--- config.mk ---
export PLATFORM = asap7
export DESIGN_NAME = codec_tdm_if
export DESIGN_NICKNAME = d
export VERILOG_FILES = /design/src/rtl/codec_tdm_if.sv
export SDC_FILE = /design/constraint.sdc
export NUM_CORES = 1
export LEC_CHECK = 0
export ABC_AREA = 0
export CORE_MARGIN = 2
export CORE_UTILIZATION = 33
export CORNER = WC
export DETAILED_ROUTE_END_ITERATION = 12
export DONT_BUFFER_PORTS = 1
export GPL_TIMING_DRIVEN = 0
export SYNTH_ARGS = -nofsm -noshare
export SYNTH_HDL_FRONTEND = slang
export SYNTH_SLANG_ARGS = --single-unit
--- constraint.sdc ---
# times in ps, capacitances in fF
create_clock -name clk_256fs -period 1270 [get_ports clk_256fs]
set_input_delay 63.5 -clock clk_256fs [delete_from_list [all_inputs] [get_ports clk_256fs]]
set_output_delay 63.5 -clock clk_256fs [all_outputs]
set_load 10 [all_outputs]
--- src/rtl/codec_tdm_if.sv ---
// Codec TDM serial interface: derives BICK/LRCK from a free-running frame counter,
// shifts four DAC slots out and four ADC slots in per 256-cycle frame.
module codec_tdm_if #(
   parameter int W         = 16,
   parameter int SLOT_BITS = 32
) (
   input  logic         clk_256fs,
   input  logic         rst,
   output logic         bick,
   output logic         lrck,
   output logic         sdout,
   input  logic         sdin,
   input  logic [W-1:0] dac_in0,
   input  logic [W-1:0] dac_in1,
   input  logic [W-1:0] dac_in2,
   input  logic [W-1:0] dac_in3,
   output logic [W-1:0] adc_out0,
   output logic [W-1:0] adc_out1,
   output logic [W-1:0] adc_out2,
   output logic [W-1:0] adc_out3,
   output logic         sample_valid
);

   if (W < 8 || W > 32) begin : g_bad_w
      $error("codec_tdm_if: W must be in 8..32");
   end
   if (SLOT_BITS != 32) begin : g_bad_slot
      $error("codec_tdm_if: SLOT_BITS must be 32");
   end

   localparam logic [5:0] LP_W = 6'(W);

   logic [7:0]   r_cnt;
   logic         r_bick;
   logic         r_lrck;
   logic         r_sdout;
   logic         r_sample_valid;
   logic [W-1:0] r_tx  [4];
   logic [W-1:0] r_rx  [4];
   logic [W-1:0] r_adc [4];
   logic [W-1:0] w_dac [4];

   logic [7:0]   w_cnt_nxt;
   logic         w_wrap;
   logic [5:0]   w_bit_nxt;
   logic [5:0]   w_idx_nxt;
   logic [5:0]   w_bit_cur;
   logic [5:0]   w_idx_cur;
   logic [W-1:0] w_tx_word;
   logic [W-1:0] w_tx_shift;
   logic         w_sd_nxt;
   logic         w_capture;
   logic [W-1:0] w_rx_mask;
   logic [W-1:0] w_rx_upd;

   assign w_dac[0] = dac_in0;
   assign w_dac[1] = dac_in1;
   assign w_dac[2] = dac_in2;
   assign w_dac[3] = dac_in3;

   always_comb begin
      w_cnt_nxt  = r_cnt + 8'd1;
      w_wrap     = (r_cnt == 8'hFF);
      // The pin values are computed for the count the edge is about to enter, so the
      // first bit of a new frame must come straight from dac_in being latched on that edge.
      w_bit_nxt  = {1'b0, w_cnt_nxt[5:1]};
      w_idx_nxt  = LP_W - 6'd1 - w_bit_nxt;
      w_tx_word  = w_wrap ? w_dac[w_cnt_nxt[7:6]] : r_tx[w_cnt_nxt[7:6]];
      w_tx_shift = w_tx_word >> w_idx_nxt;
      w_sd_nxt   = (w_bit_nxt < LP_W) & w_tx_shift[0];
      // Capture on the BICK rising edge, i.e. leaving an even count.
      w_bit_cur  = {1'b0, r_cnt[5:1]};
      w_idx_cur  = LP_W - 6'd1 - w_bit_cur;
      w_capture  = ~r_cnt[0] & (w_bit_cur < LP_W);
      w_rx_mask  = W'(1) << w_idx_cur;
      w_rx_upd   = sdin ? (r_rx[r_cnt[7:6]] | w_rx_mask)
                        : (r_rx[r_cnt[7:6]] & ~w_rx_mask);
   end

   always_ff @(posedge clk_256fs or posedge rst) begin
      if (rst) begin
         r_cnt          <= '0;
         r_bick         <= 1'b0;
         r_lrck         <= 1'b0;
         r_sdout        <= 1'b0;
         r_sample_valid <= 1'b0;
         for (int n = 0; n < 4; n++) begin
            r_tx[n]  <= '0;
            r_rx[n]  <= '0;
            r_adc[n] <= '0;
         end
      end else begin
         r_cnt          <= w_cnt_nxt;
         r_bick         <= w_cnt_nxt[0];
         r_lrck         <= ~w_cnt_nxt[7];
         r_sdout        <= w_sd_nxt;
         r_sample_valid <= w_wrap;
         if (w_wrap) begin
            for (int n = 0; n < 4; n++) begin
               r_tx[n]  <= w_dac[n];
               r_adc[n] <= r_rx[n];
            end
         end
         if (w_capture) begin
            r_rx[r_cnt[7:6]] <= w_rx_upd;
         end
      end
   end

   assign bick         = r_bick;
   assign lrck         = r_lrck;
   assign sdout        = r_sdout;
   assign sample_valid = r_sample_valid;
   assign adc_out0     = r_adc[0];
   assign adc_out1     = r_adc[1];
   assign adc_out2     = r_adc[2];
   assign adc_out3     = r_adc[3];

endmodule
# Yosys cells after proc, flatten, opt, wreduce, memory -nomap -nowiden
# Index checks and enable logic that the tools add are counted.
[word_totals]
reg_bits = 204
[classes]
n_addsub = 3
n_lt_le_gt_ge = 5
n_eq_ne = 1
shift = 2
n_mux = 14
bitwise_logic = 9
n_reduce_logical = 1
[ops]
columns = ["operator", "n"]
rows = [
  ["16-bit 2-to-1 mux", 9],
  ["16-bit binary-select mux with 2-bit select", 3],
  ["64-bit bitwise mux", 1],
  ["16-bit demux with 2-bit select", 1],
  ["16-bit bitwise AND", 1],
  ["16-bit inverter", 1],
  ["16-bit bitwise OR", 1],
  ["1-bit by 6-bit << shifter with 16-bit output (first input constant)", 1],
  ["16-bit by 6-bit >> shifter with 1-bit output", 1],
  ["4-bit by 5-bit subtractor with 6-bit output (first input constant)", 2],
  ["5-bit less-than comparator (second input constant)", 2],
  ["8-bit by 1-bit adder with 8-bit output (second input constant)", 1],
  ["8-bit == test (second input constant)", 1],
  ["3-bit greater-or-equal comparator (second input constant)", 2],
  ["2-bit inverter with 3-bit output", 2],
  ["3-bit by 1-bit less-than comparator with 1-bit output (second input constant)", 1],
  ["1-bit bitwise AND", 2],
  ["1-bit inverter", 2],
  ["1-bit logical AND", 1],
]

# Depth between registers and ports, before layout
# Gate-level depths: netlist of the first run.
[logic_depth]
word_depth = 8
ltp_mapped = 12
depth_no_buf = 8

# Least setup slack after synthesis of the first run
# No wires, ideal clock.
[synth_timing]
path_type = "reg-to-reg"
from = "register r_cnt[0]"
to = "register r_sdout, in the netlist sdout"
setup_ps = 10.9
arrival_ps = 570.1
required_ps = 1259.1
path_slack_ps = 688.9
stages_incl_launch_ff = 12
cell_sequence = "DFFASRHQNx1 > BUFx3 > OR2x2 > BUFx3 > AND2x2 > OA211x2 > AO221x1 > OR4x1 > AO32x1 > OR4x1 > AO32x1 > BUFx3"
[synth_between]
elab_chain_cells = 8
word_cells_on_any_way = 14
classes_between = "add/sub (2); order compare (1); eq/ne (1); shift (1); mux (7); bitwise (2)"
[synth_rtl]
columns = ["element", "line_no", "source"]
rows = [
  ["start: declaration", "33", "logic [7:0] r_cnt;"],
  ["start signal: assignment", "93", "r_cnt <= w_cnt_nxt;"],
  ["8-bit by 1-bit adder with 8-bit output", "62", "w_cnt_nxt = r_cnt + 8'd1;"],
  ["2-bit inverter with 3-bit output (not written as such)", "68", "w_tx_word = w_wrap ? w_dac[w_cnt_nxt[7:6]] : r_tx[w_cnt_nxt[7:6]];"],
  ["16-bit binary-select mux with 2-bit select", "68", ""],
  ["16-bit 2-to-1 mux (not written as such) (2 in series)", "68", ""],
  ["16-bit 2-to-1 mux", "68", ""],
  ["16-bit by 6-bit >> shifter with 1-bit output", "69", "w_tx_shift = w_tx_word >> w_idx_nxt;"],
  ["1-bit bitwise AND *", "70", "w_sd_nxt = (w_bit_nxt < LP_W) & w_tx_shift[0];"],
  ["net w_sd_nxt", "51", "logic w_sd_nxt;"],
  ["end signal: assignment", "96", "r_sdout <= w_sd_nxt;"],
  ["end: declaration", "36", "logic r_sdout;"],
]
# The timed path passes the listed nets; every way through them passes the cells marked *. The select of a mux whose other input is x is not followed.
# A chain may end at the register's enable or synchronous reset.

# Final worst setup path of the first run
[layout_timing]
from = "register r_cnt[2]"
to = "register r_adc, in the netlist adc_out2[3]"
[layout_between]
elab_chain_cells = 1
[layout_rtl]
columns = ["element", "line_no", "source"]
rows = [
  ["8-bit == test", "63", "w_wrap = (r_cnt == 8'hFF);"],
  ["net w_wrap", "44", "logic w_wrap;"],
  ["end signal: indexed assignment", "101", "r_adc[n] <= r_rx[n];"],
  ["end: declaration", "40", "logic [W-1:0] r_adc [4];"],
]
# The timed path passes the listed nets, and every way through them passes these cells.

==> impl_results.md, run 1 <==
- M4 WL post-DR: 460 µm
- Iter 0 DRT Violations: 258
- Synth area leaders: DFFASRHQNx1 (49%), OA21x2 (11%), NAND2x1 (9.9%)
- DR DRC count: 0
- Root Driver: BUFx8
- Setup violators final: 0
- Largest area contributor in the netlist: DFFASRHQNx1
- Worst slew pin tran: 185 ps
- Post-synthesis sequential area ratio: 49.4%
- Chip width: 25.7 µm
- Min-Delay Endpoint: r_tx[58]$_DFFE_PP0P_
- Crit-path max FO: 10
- CTS Buf Count: 15
- Library cells used by synthesis: 30
- GRT overflow: 0
- Skew-Pair Late Insertion Delay: 119 ps
- Worst hold start: dac_in0[10]
- Most frequent cells in the layout: BUFx2 (203), DFFASRHQNx1 (203), TIEHIx1 (203)
- Crit path DAT: 733 ps
- Vias in the first global route: 10,098
- M3 WL post-DR: 1.99 mm
- Maximum clock path buffer count: 3
- Final worst path period share: 51.3%
- Worst Skew: 11.3 ps
- Pre-CTS WS: 627 ps
- Wl on M2: 1.54 mm
- Layout fillers: 2,301
- DP Wirelength: 3.09 mm
- RSZ-0062 raised after global routing: no
- Synth top area share: 49.4%
- Total Routing Usage GR: 7.16%
- Nets: 1,500
- R2R depth: 9
- MaxCap Viol Count: 0
- Die Ht: 25.7 µm
- Num rows: 79
- Post-Syn Instances: 1,077
- Setup CP Type: reg -> reg
- Diodes inserted: 0
- Placed cell area: 171 µm²
- Post-DR wirelength/cell: 2.56 µm
- Endpoint class of the critical path: flop
- Reg2reg start: r_cnt[2]$_DFF_PP0_
- First-pass GRT wire length: 6.06 mm
- Pin count of the biggest net entering global routing: 40
- Final Hold Viols: 0
- Drt total wl: 4.10 mm
- Final WS setup: 618 ps
- Final Wtd Congestion: 0.579
- Design area: 187 µm²
- Worst EP required: 1351 ps
- Hold depth: 3
- Die area: 662 µm²
- HP Class: in -> reg
- Min Tclk post-route: 652 ps
- R2r setup slk: 618 ps
- Via density: 7.09
- Mapped cell area: 156 µm²
- CTS tree: done
- Status: complete, no violations
- Peak Freq: 1530 MHz
- H-tree lvl count: 1
- Area grow syn2layout: 19.8%
- Final Max Slew Viols: 0
- Core Area: 462 µm²
- CTS resizes: 0
- Synth warnings: 1
- Initial Util: 33.7%
- VDD IR max: 1.11 mV
- Clk slew on worst S/H paths: 25 ps
- Worst Hold Margin: 3.71 ps
- Mean Syn Cell Area: 0.145 µm²
- CTS sink cnt: 203
- Yosys reg bits: 203
- Share of cells above drive strength 1: 35.0%
- Slew headroom: 42.3%
- Antenna Nets Post-Route: 0
- DRT Pass-1 Iters: 4
- Pleak: 2240 nW
- Power per Cell Area: 1210 nW/µm²
- Critical R2R Capture: adc_out2[3]$_DFFE_PP0P_
- Ports: 135
- CP startpoint kind: flop
- Port Buffers: 0
- Vias: 11,330
[how the worst max path moves through the flow]
stage / start / to / slack [ps]
2_1_floorplan: rst / adc_out0[0]$_DFFE_PP0P_ / 226
4_1_cts: r_cnt[2]$_DFF_PP0_ / adc_out2[3]$_DFFE_PP0P_ / 619
3_3_place_gp: rst / r_tx[3]$_DFFE_PP0P_ / -99
6_report: r_cnt[2]$_DFF_PP0_ / adc_out2[3]$_DFFE_PP0P_ / 618
3_5_place_dp: r_cnt[2]$_DFF_PP0_ / adc_out2[3]$_DFFE_PP0P_ / 627
5_1_grt: r_cnt[2]$_DFF_PP0_ / adc_out2[3]$_DFFE_PP0P_ / 596
[final cells by class]
type | instances | area [µm²] | area share, %
tie cells | 203 | 8.88 | 4.76
multi-input cells | 686 | 67.9 | 36.4
well taps | 158 | 4.61 | 2.47
repair buffers | 137 | 11.2 | 6.02
inverters | 109 | 4.83 | 2.59
plain buffers | 78 | 6.04 | 3.24
clock inverters | 6 | 1.08 | 0.578
clock buffers | 19 | 5.03 | 2.70
flip-flops and latches | 203 | 77.0 | 41.3
[routing by layer]
metal / global-route usage (%) / share of wire (%)
M3: 14.7 / 49
M2: 16.2 / 38
M6: 0 / 0
M4: 2.77 / 11
M7: 0 / 0
M5: 1.24 / 2.5
[report_power, final]
group          switching, mW  internal (mW)
Combinational        0.00918        0.00545
Clock                 0.0570         0.0674
Sequential          0.000848         0.0843
Total                 0.0670          0.157
[synth_stat cells]
master,count
AO221x1,32
BUFx6f,1
AO32x1,5
AOI21x1,8
AO21x1,66
OA211x2,26
BUFx3,6
BUFx2,70
AO22x1,4
AND4x1,6
AOI22x1,1
OAI21x1,20
AND3x1,23
INVx1,108
DFFASRHQNx1,203
NAND2x1,176
NOR3x1,1
AND2x2,17
OR3x1,7
OA21x2,175
OR2x2,31
NOR2x1,63
MAJx2,8
AOI211x1,6
BUFx12f,1
AND2x4,1
TIEHIx1,1
XNOR2x2,5
INVx2,1
OR4x1,5
[flip-flops by register name (all words and copies together), names as in the netlist]
register	count
adc_out2	16
sample_valid	1
adc_out3	16
adc_out1	16
r_cnt	8
adc_out0	16
sdout	1
r_rx	64
r_tx	64
lrck	1
[cell families (layout without fill, tap and decap cells)]
kind of cell    count (synthesis)  in the layout  synth area share [%]
simple gates                  330            330                  18.7
fa+ha+maj                       8              8                 0.674
buf+inv                       187            349                  6.95
compound gates                343            343                  23.7
flops                         203            203                  49.4
xor+xnor                        5              5                 0.515
other cells                     1            203                0.0281
[worst max-delay path: stages (launching register included)]
cell,delay (ps)
DFFASRHQNx1,85
BUFx3,43
OR4x1,86
BUFx6f,47
OR3x1,45
BUFx2,56
INVx2,55
BUFx2,69
BUFx2,70
OA21x2,48
[per-stage QoR]
step	instances	util, %	total power [mW]	TNS (ps)
after floorplan	1279	-	0.0976	0
after CTS	1592	40.3	0.228	0
after global routing	1599	40.4	0.234	0
after global placement	1437	36.6	0.0989	-16222
after detailed placement	1442	37.0	0.100	0
final	1599	40.4	0.226	0
[repair_timing]
item | 4_1_cts | 5_1_grt
hold endpoints to repair | 110 | 7
hold buffers | 125 | 7
setup buffers | 0 | 0
(Power assumes the default switching activity.)
==> run 2: changes to the inputs <==
Clock period 1270 ps to 680 ps, I/O delays scaled along.
==> run 2 against run 1 <==
Die area stayed put. Utilization rose by 1.1 points. Via count rose by 2.8%. Largest power group unchanged. Global-route usage about the same. Highest routed layer unchanged.
==> impl_results.md, run 2 (synthesis gave the netlist of run 1 again) <==
- Crit path DAT: 739 ps
- VDD IR max: 2.15 mV
- Clk slew on worst S/H paths: 21 ps
- R2r setup slk: 31 ps
- Worst EP required: 770 ps
- Worst Skew: 9.72 ps
- Root Driver: BUFx8
- CTS tree: done
- DR DRC count: 0
- DP Wirelength: 3.01 mm
- Status: complete, no violations
- RSZ-0062 raised after global routing: no
- Most frequent cells in the layout: BUFx2 (288), DFFASRHQNx1 (203), TIEHIx1 (203)
- Reg area: 77.0 µm²
- Vias in the first global route: 10,356
- Iter 0 DRT Violations: 274
- Crit-path max FO: 10
- Power after layout: 0.414 mW
- Inst Count DP: 1,440
- Num rows: 79
- Top Registers: r_rx: 64 flops, r_tx: 64 flops
- Total Routing Usage GR: 7.13%
- CP startpoint kind: flop
- CTS sink cnt: 203
- Maximum clock path buffer count: 3
- Initial Util: 33.7%
- GRT overflow: 0
- Post-route insts no fill: 1,680
- Pin count of the biggest net entering global routing: 58
- CTS Buf Count: 14
- Critical R2R Capture: r_tx[47]$_DFFE_PP0P_
- Final worst path period share: 95.5%
- Post-DR wirelength/cell: 2.42 µm
- Reg2reg start: r_cnt[2]$_DFF_PP0_
- Antenna Nets Post-Route: 0
- Final Core Density: 41.5%
- MaxCap Viol Count: 0
- Share of cells above drive strength 1: 38.5%
- Worst hold start: dac_in1[13]
- Nets: 1,581
- R2R depth: 10
- Setup CP Type: reg -> reg
- Die area: 662 µm²
- Slew headroom: 42.0%
- Power per Cell Area: 2160 nW/µm²
- Drt total wl: 4.06 mm
- Chip width: 25.7 µm
- H-tree lvl count: 1
- Pleak: 2320 nW
- Critical Path Most Common Cell: BUFx2
- Min-Delay Endpoint: r_tx[45]$_DFFE_PP0P_
- Min Tclk post-route: 649 ps
- HP Class: in -> reg
- Ports: 135
- Area grow syn2layout: 23.1%
- Worst slew pin tran: 186 ps
- First-pass GRT wire length: 6.07 mm
- Skew-Pair Late Insertion Delay: 118 ps
- Hold depth: 4
- DRT Pass-1 Iters: 4
- Crit-path slowest cell: DFFASRHQNx1
- Setup TNS: 0 ps
- Final Hold Viols: 0
- Diodes inserted: 0
- Port Buffers: 0
- Setup violators final: 0
- Crit-path cells: BUFx3 > OR4x1 > BUFx6f > OR3x1 > BUFx2 > INVx2 > BUFx2 > BUFx3 > OA21x2 > BUFx2
- Final Wtd Congestion: 0.580
- Final Max Slew Viols: 0
- Commonest non-fill, non-tap cell in the layout: BUFx2
- Vias: 11,643
- Core Area: 462 µm²
- Area of the multi-input gates: 67.9 µm²
- Layout fillers: 2,219
- CP max stage delay: 86 ps
- Peak Freq: 1540 MHz
- Endpoint class of the critical path: flop
- Die Ht: 25.7 µm
- Via density: 6.93
[run 2: what timing repair did]
item / CTS / global route
hold endpoints to repair: 146 / 11
hold buffers: 205 / 11
setup buffers: 0 / 0
endpoints found under the setup margin: 0 / 2
[run 2: how the worst max path moves through the flow]
stage                             from                 endpoint
global placement                   rst     r_tx[12]$_DFFE_PP0P_
finish              r_cnt[2]$_DFF_PP0_     r_tx[47]$_DFFE_PP0P_
CTS                 r_cnt[2]$_DFF_PP0_     r_tx[29]$_DFFE_PP0P_
floorplan           r_cnt[0]$_DFF_PP0_          sdout$_DFF_PP0_
detailed placement  r_cnt[2]$_DFF_PP0_  adc_out2[3]$_DFFE_PP0P_
global route        r_cnt[2]$_DFF_PP0_     r_tx[47]$_DFFE_PP0P_
[run 2: worst max-delay path, delay by kind of cell (launching register included)]
family / cells / cell delay [ps]
flip-flops: 1 / 86
buffers and inverters: 7 / 352
AO/OA/AOI/OAI: 1 / 42
AND/OR/NAND/NOR: 2 / 131
[run 2: layer usage]
| layer | global-route usage (%) | routed length (µm) |
|---|---|---|
| M7 | 0 | 0 |
| M6 | 0 | 0 |
| M5 | 1.25 | 98 |
| M4 | 2.32 | 433 |
| M3 | 14.4 | 1950 |
| M2 | 16.7 | 1580 |
[run 2: where the power goes]
part           switching, mW  total [mW]  leakage, nW  internal (mW)
Combinational         0.0185      0.0343         1830         0.0140
Clock                 0.0984       0.220          111          0.122
Sequential           0.00157       0.159          380          0.157
Total                  0.118       0.414         2320          0.293
[run 2: cell type report]
cell class | instances | area share, %
Clock buffer | 21 | 2.65
Tap cell | 158 | 2.40
Multi-Input combinational cell | 686 | 35.4
Sequential cell | 203 | 40.1
Tie cell | 203 | 4.63
Inverter | 109 | 2.53
Clock inverter | 3 | 0.129
Buffer | 78 | 3.16
Timing Repair Buffer | 219 | 8.94
[run 2: through the flow]
step                instance area (µm²)  hold slack [ps]  setup WS [ps]
floorplan                           165             48.8           98.9
global placement                    169             49.0          -12.2
detailed placement                  171             40.9           38.7
CTS                                 191           0.0165           15.0
global route                        192           -0.772           11.1
finish                              192             3.34           30.9
==> run 3: changes to the inputs <==
Settings changed: PLACE_DENSITY set to 0.54.
==> run 3 against run 2 <==
Die area stayed put. Maximum frequency is 0.52% lower. Register-to-register slack worse by 3 ps. Critical path type unchanged. Critical endpoint is now adc_out0[15]$_DFFE_PP0P_. Power is 2.7% higher. Largest power group unchanged. Cell area is 0.47% higher. Critical path depth is 1 lower.
==> impl_results.md, run 3 (synthesis gave the netlist of run 1 again) <==
- Status: complete, no violations
- CTS sink cnt: 203
- Wl on M2: 1.76 mm
- Endpoint class of the critical path: flop
- CP max stage delay: 84 ps
- Pin count of the biggest net entering global routing: 53
- Maximum clock path buffer count: 3
- Inst Count DP: 1,441
- Vias: 11,673
- Slew headroom: 43.9%
- Area grow syn2layout: 23.7%
- MaxCap Viol Count: 0
- Setup violators final: 0
- Power per Cell Area: 2210 nW/µm²
- Design area: 193 µm²
- M4 WL post-DR: 480 µm
- RSZ-0062 raised after global routing: no
- Via density: 6.92
- Crit-path slowest cell: OR4x1
- Min Tclk post-route: 653 ps
- Diodes inserted: 0
- Die Ht: 25.7 µm
- Die area: 662 µm²
- Port Buffers: 0
- Vias in the first global route: 10,454
- CTS Buf Count: 15
- DP Wirelength: 3.14 mm
- Iter 0 DRT Violations: 358
- CP startpoint kind: flop
- VDD IR max: 2.19 mV
- Total Routing Usage GR: 7.61%
- Skew-Pair Late Insertion Delay: 119 ps
- Crit-path cells: BUFx3 > OR4x1 > BUFx6f > OR3x1 > BUFx2 > INVx2 > BUFx2 > BUFx3 > OA21x2
- Final Hold Viols: 0
- Pleak: 2330 nW
- HP Class: in -> reg
- CTS tree: done
- Worst slew pin tran: 180 ps
- Worst Skew: 11.1 ps
- DR DRC count: 0
- Antenna Nets Post-Route: 0
- Worst Path Buf+Inv: 6
- Core Area: 462 µm²
- Num rows: 79
- Final Max Slew Viols: 0
- Delay-heaviest family, CP: buffers and inverters
- GRT overflow: 0
- Commonest non-fill, non-tap cell in the layout: BUFx2
- Worst EP required: 761 ps
- Crit path DAT: 733 ps
- H-tree lvl count: 1
- DRT Pass-1 Iters: 4
- Most frequent cells in the layout: BUFx2 (292), DFFASRHQNx1 (203), TIEHIx1 (203)
- Initial Util: 33.7%
- Final worst path period share: 96.0%
- Power after layout: 0.425 mW
- Clk slew on worst S/H paths: 21 ps
- Peak Freq: 1530 MHz
- Placed cell area: 171 µm²
- First-pass GRT wire length: 6.40 mm
- Final Wtd Congestion: 0.583
- Crit-path max FO: 10
- Setup CP Type: reg -> reg
- Nets: 1,588
- Root Driver: BUFx8
- Top Registers: r_rx: 64 flops, r_tx: 64 flops
- Ports: 135
- Post-route insts no fill: 1,687
- M3 WL post-DR: 1.99 mm
- Share of cells above drive strength 1: 38.8%
- Chip width: 25.7 µm
- Post-DR wirelength/cell: 2.57 µm
- Drt total wl: 4.34 mm
==> run 3: where the power goes <==
group          leakage, nW  total, mW  internal, mW  switching [mW]
registers              380      0.160         0.158         0.00166
clock network          117      0.230         0.128           0.102
logic                 1830     0.0355        0.0148          0.0188
total                 2330      0.425         0.300           0.123
==> run 3: worst reg2reg max path: stages, from the launching register on <==
cell         delay (ps)
DFFASRHQNx1          84
BUFx3                43
OR4x1                85
BUFx6f               47
OR3x1                47
BUFx2                54
INVx2                62
BUFx2                81
BUFx3                66
OA21x2               48
==> run 3: cell type report <==
cell class | count | area, µm²
inverter | 109 | 4.86
tap | 158 | 4.61
buffer | 78 | 6.05
tie | 203 | 8.88
multi-input combinational | 686 | 67.9
clock inverter | 4 | 0.335
fill | 2269 | 269
clock buffer | 21 | 5.28
timing repair buffer | 225 | 17.7
sequential | 203 | 77.0
==> run 3: per-layer routing <==
metal	track usage (%)	part of all wire, %	vias to the layer above
M1	-	-	4249
M2	18.6	40	6606
M3	14.5	46	719
M4	2.67	11	99
M5	1.51	2.5	0
M6	0	0	0
M7	0	0	-
==> run 3: stage by stage <==
| step | TNS [ps] | utilization, % | hold slack (ps) | setup slack (ps) |
|---|---|---|---|---|
| 2_1_floorplan | 0 | - | 48.8 | 98.9 |
| 3_3_place_gp | -2662 | 36.6 | 48.9 | -26.7 |
| 4_1_cts | 0 | 41.5 | 0.00551 | 7.93 |
| 5_1_grt | 0 | 41.7 | 0.0786 | 5.26 |
| 6_report | 0 | 41.7 | 1.91 | 27.5 |
| 3_5_place_dp | 0 | 37.0 | 25.9 | 14.5 |
==> run 3: worst paths after layout <==
kind	end	slack [ps]	start	cells after the start
min	r_tx[27]$_DFFE_PP0P_	2	dac_in2[11]	4
min reg2reg	r_cnt[0]$_DFF_PP0_	70	r_cnt[0]$_DFF_PP0_	0
max reg2reg	adc_out0[15]$_DFFE_PP0P_	27	r_cnt[2]$_DFF_PP0_	9
max	adc_out0[15]$_DFFE_PP0P_	27	r_cnt[2]$_DFF_PP0_	9
max in group asynchronous	r_tx[47]$_DFFE_PP0P_	492	rst	7
min in group asynchronous	r_rx[60]$_DFFE_PP0P_	16	rst	5
==> run 3: what timing repair did <==
| item | 4_1_cts | 5_1_grt |
|---|---|---|
| hold buffers | 211 | 10 |
| resized for setup | 0 | 1 |
| endpoints found under the setup margin | 0 | 9 |
| hold endpoints to repair | 152 | 10 |
| setup buffers | 0 | 0 |
